## src/rtl/pakout_arb.sv

```systemverilog
// pakout_arb: round-robin arbiter sharing one toggle-handshake packet link
// among NIN sources; drops packets with out-of-range destinations.
// Ports:
//   i_clk, reset (sync, active-high)  ready     : 0 in reset cycle, then 1
//   rcv_req/ack/pak : NIN input links (two-phase toggle handshake)
//   snd_req/ack/pak : single output link (snd_pak registered)
//   o_grant   : one-hot owner of the output, 0 when idle
//   o_err     : sticky drop flag      o_fst_err : first dropped packet
//   o_fwd_cnt : wrapping count of forwarded packets

`ifndef NS_ADDRESS_SIZE
`define NS_ADDRESS_SIZE 6
`endif
`ifndef NS_DATA_SIZE
`define NS_DATA_SIZE 4
`endif

module pakout_arb #(
  parameter int NIN      = 4,
  parameter int ASZ      = `NS_ADDRESS_SIZE,
  parameter int DSZ      = `NS_DATA_SIZE,
  parameter int PSZ      = ASZ + DSZ,
  parameter int MIN_ADDR = 0,
  parameter int MAX_ADDR = 55,
  parameter int CSZ      = 16
) (
  input  logic               i_clk,
  input  logic               reset,
  output logic               ready,
  input  logic [NIN-1:0]     rcv_req,
  output logic [NIN-1:0]     rcv_ack,
  input  logic [NIN*PSZ-1:0] rcv_pak,
  output logic               snd_req,
  input  logic               snd_ack,
  output logic [PSZ-1:0]     snd_pak,
  output logic [NIN-1:0]     o_grant,
  output logic               o_err,
  output logic [PSZ-1:0]     o_fst_err,
  output logic [CSZ-1:0]     o_fwd_cnt
);

  localparam int PW = (NIN > 1) ? $clog2(NIN) : 1;

  typedef enum logic {
    S_IDLE,
    S_WAIT
  } state_t;

  state_t         r_state, w_state;
  logic [PW-1:0]  r_rr, w_rr;
  logic [PW-1:0]  r_sel, w_sel;
  logic           r_ready;
  logic           r_snd_req, w_snd_req;
  logic [NIN-1:0] r_rcv_ack, w_rcv_ack;
  logic [PSZ-1:0] r_snd_pak, w_snd_pak;
  logic [NIN-1:0] r_grant, w_grant;
  logic           r_err, w_err;
  logic [PSZ-1:0] r_fst, w_fst;
  logic [CSZ-1:0] r_cnt, w_cnt;

  logic [NIN-1:0] w_pend;
  logic [PW-1:0]  w_pick;
  logic           w_found;
  logic [PSZ-1:0] w_pak;
  logic [ASZ-1:0] w_dst;
  logic           w_legal;

  function automatic logic [PW-1:0] nxt(
    input logic [PW-1:0] s
  );
    if (int'(s) == NIN - 1) return '0;
    return s + PW'(1);
  endfunction

  // Scan from rr_ptr upward; iterating downward lets
  // the lowest offset win the final assignment.
  always_comb begin
    int j;
    j       = 0;
    w_pend  = rcv_req ^ r_rcv_ack;
    w_found = 1'b0;
    w_pick  = '0;
    for (int k = NIN - 1; k >= 0; k--) begin
      j = int'(r_rr) + k;
      if (j >= NIN) j = j - NIN;
      if (w_pend[PW'(j)]) begin
        w_found = 1'b1;
        w_pick  = PW'(j);
      end
    end
  end

  always_comb begin
    w_pak   = rcv_pak[int'(w_pick)*PSZ +: PSZ];
    w_dst   = w_pak[PSZ-1 -: ASZ];
    w_legal = (int'(w_dst) >= MIN_ADDR)
           && (int'(w_dst) <= MAX_ADDR);
  end

  always_comb begin
    w_state   = r_state;
    w_rr      = r_rr;
    w_sel     = r_sel;
    w_snd_req = r_snd_req;
    w_rcv_ack = r_rcv_ack;
    w_snd_pak = r_snd_pak;
    w_grant   = r_grant;
    w_err     = r_err;
    w_fst     = r_fst;
    w_cnt     = r_cnt;
    unique case (r_state)
      S_IDLE: begin
        if (w_found && w_legal) begin
          w_snd_pak = w_pak;
          w_snd_req = ~r_snd_req;
          w_grant   = NIN'(1) << w_pick;
          w_sel     = w_pick;
          w_state   = S_WAIT;
        end else if (w_found) begin
          // Drop: ack the source directly, link untouched.
          w_rcv_ack[w_pick] = ~r_rcv_ack[w_pick];
          w_err = 1'b1;
          if (!r_err) w_fst = w_pak;
          w_rr = nxt(w_pick);
        end
      end
      S_WAIT: begin
        if (snd_ack == r_snd_req) begin
          w_rcv_ack[r_sel] = ~r_rcv_ack[r_sel];
          w_cnt   = r_cnt + CSZ'(1);
          w_rr    = nxt(r_sel);
          w_grant = '0;
          w_state = S_IDLE;
        end
      end
      default: w_state = S_IDLE;
    endcase
  end

  always_ff @(posedge i_clk) begin
    if (reset) begin
      r_state   <= S_IDLE;
      r_rr      <= '0;
      r_sel     <= '0;
      r_ready   <= 1'b0;
      r_snd_req <= 1'b0;
      r_rcv_ack <= '0;
      r_snd_pak <= '0;
      r_grant   <= '0;
      r_err     <= 1'b0;
      r_fst     <= '0;
      r_cnt     <= '0;
    end else begin
      r_state   <= w_state;
      r_rr      <= w_rr;
      r_sel     <= w_sel;
      r_ready   <= 1'b1;
      r_snd_req <= w_snd_req;
      r_rcv_ack <= w_rcv_ack;
      r_snd_pak <= w_snd_pak;
      r_grant   <= w_grant;
      r_err     <= w_err;
      r_fst     <= w_fst;
      r_cnt     <= w_cnt;
    end
  end

  assign ready     = r_ready;
  assign snd_req   = r_snd_req;
  assign rcv_ack   = r_rcv_ack;
  assign snd_pak   = r_snd_pak;
  assign o_grant   = r_grant;
  assign o_err     = r_err;
  assign o_fst_err = r_fst;
  assign o_fwd_cnt = r_cnt;

endmodule

```

## config.mk

```make
export PLATFORM = ihp-sg13g2
export DESIGN_NAME = pakout_arb
export DESIGN_NICKNAME = d
export VERILOG_FILES = /design/src/rtl/pakout_arb.sv
export SDC_FILE = /design/constraint.sdc
export NUM_CORES = 1
export LEC_CHECK = 0
export BUFFER_PORTS_ARGS = -buffer_cell sg13g2_buf_2
export CAP_MARGIN = 10
export CORE_MARGIN = 35
export CORE_UTILIZATION = 44
export DETAILED_ROUTE_END_ITERATION = 8
export PLACE_DENSITY = 0.79
export SYNTH_ARGS = -nofsm -noshare
export SYNTH_HDL_FRONTEND = slang
export SYNTH_SLANG_ARGS = --single-unit
export TNS_END_PERCENT = 30
```

## constraint.sdc

```tcl
create_clock -name i_clk -period 2.25 [get_ports i_clk]
set_input_delay 0.45 -clock i_clk [delete_from_list [all_inputs] [get_ports i_clk]]
set_output_delay 0.45 -clock i_clk [all_outputs]
set_load 0.02 [all_outputs]
```

==> impl_metrics.env, run 1 <==
export IMPL_pwr_density_cell_nw_per_um2=479
export IMPL_grt_first_pass_wirelength_um=20700
export IMPL_drive_gt1_share_pct=19.8
export IMPL_slew_headroom_pct=86.2
export IMPL_whs_ps=301
export IMPL_ios=94
export IMPL_max_freq_mhz=489
export IMPL_synth_top_area_cell="dfrbpq_1"
export IMPL_power_mw=3.47
export IMPL_grt_pass1_vias=2962
export IMPL_rsz0062_at_grt="false"
export IMPL_wl_um=13900
export IMPL_power_share_clock_pct=10.2
export IMPL_drv_fanout=0
export IMPL_die_width_um=185
export IMPL_clkLatencyLatePin_ps=240
export IMPL_dieArea_sq_um=34100
export IMPL_drv_cap=0
export IMPL_fin_skew_ps=8.28
export IMPL_nets=571
export IMPL_dpl_cell_count=513
export IMPL_place_area_sq_um=7090
export IMPL_htreeDepth=3
export IMPL_syn_instance_count=353
export IMPL_taps=0
export IMPL_ff_latch_area_sq_um=2550
export IMPL_critPathKind="reg2reg"
export IMPL_critical_path_startpoint="rcv_ack[2]"
export IMPL_drt_iter0_drc=149
export IMPL_power_leakage_nw=359
export IMPL_gr_usage_all_layers_pct=5.41
export IMPL_clk_pin_slew_ps=50
export IMPL_start_util_pct=46.1
export IMPL_period_share_pct=90.9
export IMPL_cp_arrival_ps=2160
export IMPL_worst_pin_slew_ps=347
export IMPL_yosysWarningCount=1
export IMPL_place_hpwl_um=11600
export IMPL_io_buffers=93
export IMPL_min_delay_start="o_fst_err[9]"
export IMPL_viasPerCell=5.42
export IMPL_holdBufCountCts=0
export IMPL_setup_viol=0
export IMPL_p_seq_share_pct=47.4
export IMPL_worst_path_largest_cell_delay_ps=330
export IMPL_root_buffer="buf_4"
export IMPL_start_kind="register"
export IMPL_synth_seq_area_share_pct=44.1
export IMPL_n_antenna_cell=0
export IMPL_required_ps=2360
export IMPL_cts_tree="done"
export IMPL_worstPathCellList="xor2_1, a221oi_1, o21ai_1, mux2_1, a221oi_1, buf_1, buf_1, or4_1, nand4_1"
export IMPL_status="finished, final reports clean"
export IMPL_r2r_start="rcv_ack[2]"
export IMPL_dr_wl_metal3_um=6040
export IMPL_cts_setup_buffers=0
export IMPL_grt_ovfl_total=0
export IMPL_synth_top_area_share_pct=44.1
export IMPL_wl_metal2_um=7550
export IMPL_post_place_ws_ps=-34.6
export IMPL_synth_area_leaders="dfrbpq_1 (44%), mux2_1 (13%), nor2_1 (5.9%), xor2_1 (4.0%), nor2b_1 (3.5%)"
export IMPL_via_count=2850
export IMPL_power_net_switching_mw=1.07
export IMPL_worst_ir_drop_vdd_mv=3.07
export IMPL_rows=29
export IMPL_worst_slack_ps=204
export IMPL_cp_num_buf_inv=2
export IMPL_internal_power_mw=2.40
export IMPL_firstDrtPassIters=4
export IMPL_end_kind="register"
export IMPL_antenna_found_initial=0
export IMPL_final_cell_area_sq_um=7250
export IMPL_wl_metal4_um=269
export IMPL_cts_sinks=52
export IMPL_final_core_util_pct=57.9
export IMPL_fin_setup_tns_ps=0
export IMPL_n_fill_cell=713
export IMPL_drc=0
export IMPL_core_sq_um=12500
export IMPL_ant_nets=0
export IMPL_grt_max_degree=9
export IMPL_die_h_um=185
export IMPL_min_period_ps=2050
export IMPL_crit_fanout=8
export IMPL_wire_per_inst_um=26.3
export IMPL_final_cells=526
export IMPL_gp_congestion=0.585
export IMPL_multi_input_area_sq_um=2960
export IMPL_avgSynthCellArea_sq_um=16.4
export IMPL_cts_resized=0
export IMPL_crit_family="compound AO/OA/AOI/OAI gates"
export IMPL_synth_seq_cells=52
export IMPL_p_comb_share_pct=42.4
export IMPL_cp_slowest_cell="o21ai_1"
export IMPL_holdCritPathClass="reg2reg"
export IMPL_sw_frac_of_total_pct=30.9
export IMPL_area_delta_synth_final_pct=25.4
export IMPL_maxSlewViolCount=0
export IMPL_synth_area_sq_um=5780
export IMPL_cts_buffers=9
export IMPL_clock_tree_buffer_depth=2
export IMPL_hold_viol_final=0
export IMPL_ys_types=29
==> cell families after synthesis <==
family / Yosys count / synth area share [%]
AND/OR/NAND/NOR: 157 / 24.3
other: 1 / 0.126
multiplexers: 42 / 13.5
AO/OA/AOI/OAI: 41 / 7.63
buffers and inverters: 37 / 4.55
XOR/XNOR: 23 / 5.78
flip-flops: 52 / 44.1
==> cell type report <==
cell class / instances / area share, %
Clock buffer: 9 / 1.80
Clock inverter: 4 / 0.300
Inverter: 15 / 1.13
Multi-Input combinational cell: 263 / 40.8
Sequential cell: 52 / 35.2
Tie cell: 52 / 5.21
Timing Repair Buffer: 131 / 15.6
==> flip-flops by register name (all words and copies together) (netlist names) <==
signal	count
o_err	1
r_rr	2
o_grant	4
o_fwd_cnt	16
o_fst_err	10
snd_pak	10
r_state	1
ready	1
snd_req	1
r_sel	2
rcv_ack	4
==> path summary, 6_finish.rpt <==
check | endpoint | slack (ps) | cells past startpoint
worst max-delay path | r_rr[0] | 200 | 9
worst min register to register | o_fst_err[9] | 300 | 2
worst max register to register | r_rr[0] | 200 | 9
worst min-delay path | o_fst_err[9] | 300 | 2
==> layer usage <==
| metal | global-route usage [%] | vias up | share of wire, % |
|---|---|---|---|
| Metal3 | 8.36 | 54 | 44 |
| Metal4 | 0 | 0 | 1.9 |
| Metal1 | - | 1557 | - |
| Metal5 | 0 | - | 0 |
| Metal2 | 13.8 | 1239 | 54 |
==> cell usage after synthesis, drive strengths merged <==
library cell	number
nand2b	4
and2	6
a22oi	3
nor2b	22
nor2	47
dfrbpq	52
and3	3
nor4	8
mux2	41
tiehi	1
or2	7
xnor2	7
a21o	4
buf	22
nand2	21
or3	1
nor3	10
inv	15
o21ai	11
xor2	16
a21oi	14
nand4	11
a221oi	9
nand3b	7
or4	5
mux4	1
nand3	5
==> worst register-to-register path, stage delays in order, from the launching register on <==
cell and delay (ps):
dfrbpq_1 250, xor2_1 200, a221oi_1 130, o21ai_1 330
mux2_1 250, a221oi_1 240, buf_1 140, buf_1 160
or4_1 130, nand4_1 90
==> power groups by stage <==
stage | Sequential, mW | Combinational, mW | Clock, mW
floorplan | 1.74 | 0.966 | 0
global placement | 1.66 | 1.44 | 0
detailed placement | 1.67 | 1.48 | 0
CTS | 1.65 | 1.48 | 0.367
global route | 1.66 | 1.60 | 0.400
finish | 1.65 | 1.47 | 0.355
==> placed cells by master, fill, tap and decap left out, drive strengths merged, types with 8 or more instances in the layout <==
master,instances
nor4,8
o21ai,11
mux2,41
inv,19
tiehi,52
a221oi,9
nor3,10
nand2,21
nor2b,22
nor2,47
dfrbpq,52
a21oi,14
xor2,16
buf,140
nand4,11
Power figures use the tool's default switching activity.
==> inputs of run 2 (changes only) <==
CORE_ASPECT_RATIO = 0.6   (was default)
==> impl_metrics.env, run 2 (synthesis gave the netlist of run 1 again) <==
export IMPL_max_freq_mhz=486
export IMPL_dpl_cell_count=514
export IMPL_internal_power_mw=2.59
export IMPL_place_hpwl_um=12500
export IMPL_grt_max_degree=9
export IMPL_ios=94
export IMPL_antenna_found_initial=0
export IMPL_n_antenna_cell=0
export IMPL_cp_arrival_ps=2120
export IMPL_setup_viol=0
export IMPL_layout_commonest_cell="buf_2"
export IMPL_critPathKind="in2reg"
export IMPL_start_kind="primary input"
export IMPL_drv_cap=0
export IMPL_grt_ovfl_total=0
export IMPL_power_mw=3.72
export IMPL_via_count=2933
export IMPL_cts_setup_buffers=0
export IMPL_n_fill_cell=684
export IMPL_end_kind="register"
export IMPL_wire_per_inst_um=28.0
export IMPL_sw_frac_of_total_pct=30.5
export IMPL_fin_setup_tns_ps=0
export IMPL_start_util_pct=47.0
export IMPL_holdCritPathClass="reg2reg"
export IMPL_required_ps=2310
export IMPL_io_buffers=93
export IMPL_p_comb_share_pct=41.3
export IMPL_ant_nets=0
export IMPL_p_seq_share_pct=44.6
export IMPL_worst_pin_slew_ps=533
export IMPL_final_cells=527
export IMPL_nets=572
export IMPL_gp_congestion=0.495
export IMPL_whs_ps=295
export IMPL_slew_headroom_pct=78.7
export IMPL_rows=22
export IMPL_drt_iter0_drc=143
export IMPL_drc=0
export IMPL_status="finished, final reports clean"
export IMPL_dieArea_sq_um=34600
export IMPL_maxSlewViolCount=0
export IMPL_rsz0062_at_grt="false"
export IMPL_period_share_pct=91.5
export IMPL_min_period_ps=2060
export IMPL_crit_fanout=8
export IMPL_clkLatencyLatePin_ps=180
export IMPL_root_buffer="buf_8"
export IMPL_power_share_clock_pct=14.1
export IMPL_worst_ir_drop_vdd_mv=4.50
export IMPL_pwr_density_cell_nw_per_um2=506
export IMPL_power_leakage_nw=342
export IMPL_drv_fanout=0
export IMPL_die_h_um=159
export IMPL_grt_first_pass_wirelength_um=22100
export IMPL_gr_usage_all_layers_pct=5.58
export IMPL_die_width_um=218
export IMPL_drive_gt1_share_pct=20.5
export IMPL_hold_viol_final=0
export IMPL_final_cell_mix="buf_2 (97), dfrbpq_1 (52), tiehi (52)"
export IMPL_wl_um=14800
export IMPL_clk_pin_slew_ps=30
export IMPL_fin_skew_ps=2.96
export IMPL_viasPerCell=5.57
export IMPL_area_delta_synth_final_pct=27.5
export IMPL_holdBufCountCts=0
export IMPL_grt_pass1_vias=3105
export IMPL_firstDrtPassIters=4
export IMPL_taps=0
export IMPL_cts_buffers=9
export IMPL_htreeDepth=3
export IMPL_largest_register_ffs=16
export IMPL_cts_tree="done"
export IMPL_core_sq_um=12300
export IMPL_power_net_switching_mw=1.13
export IMPL_cts_sinks=52
export IMPL_cts_resized=0
export IMPL_clock_tree_buffer_depth=2
[run 2: cell count changes in the layout (fill, tap and decap cells not counted), sizes merged]
cell and delta:
buf +1
[run 2: worst paths after layout]
path / depth (start not counted) / slack [ps] / endpoint / from
worst max-delay path: 10 / 190 / o_fst_err[5] / rcv_req[2]
worst min-delay path: 2 / 300 / o_fst_err[8] / o_fst_err[8]
worst max register to register: 9 / 280 / o_fst_err[5] / rcv_ack[0]
worst min register to register: 2 / 300 / o_fst_err[8] / o_fst_err[8]
[run 2: power groups by stage]
stage / Sequential, mW / Combinational (mW) / Clock (mW)
finish: 1.66 / 1.54 / 0.525
global route: 1.68 / 1.66 / 0.573
CTS: 1.66 / 1.54 / 0.543
detailed placement: 1.67 / 1.53 / 0
global placement: 1.67 / 1.49 / 0
floorplan: 1.74 / 0.966 / 0
[run 2: per-stage QoR]
step / setup WS (ps) / area [sq um] / utilization (%)
2_1_floorplan: 273 / 6150 / -
3_3_place_gp: 104 / 7130 / 58.0
3_5_place_dp: 27.3 / 7130 / 58.0
4_1_cts: 210 / 7370 / 59.9
5_1_grt: 53.5 / 7370 / 59.9
6_report: 191 / 7370 / 59.9
[run 2: final cells by class]
cell class | count | area (sq um) | share of cell area [%]
Sequential cell | 52 | 2550 | 34.6
Inverter | 15 | 81.6 | 1.11
Timing Repair Buffer | 132 | 1170 | 15.8
Clock buffer | 9 | 212 | 2.88
Tie cell | 52 | 377 | 5.12
Clock inverter | 4 | 21.8 | 0.296
Multi-Input combinational cell | 263 | 2960 | 40.2
[run 2: metal layers]
| layer | global-route usage (%) | share of wire [%] | vias to the layer above | routed length [um] |
|---|---|---|---|---|
| Metal1 | - | - | 1555 | - |
| Metal2 | 13.7 | 54 | 1310 | 7990 |
| Metal3 | 9.02 | 43 | 66 | 6380 |
| Metal4 | 0 | 2.6 | 2 | 382 |
| Metal5 | 0 | 0.054 | - | 8 |
[run 2: worst max-delay path, cell delays in order]
cell      delay, ps
buf_2            70
xor2_1          110
buf_1           130
a21o_1          140
o21ai_1         240
mux4_1          210
a221oi_1        220
nand3b_1        210
buf_2           190
mux2_1          160
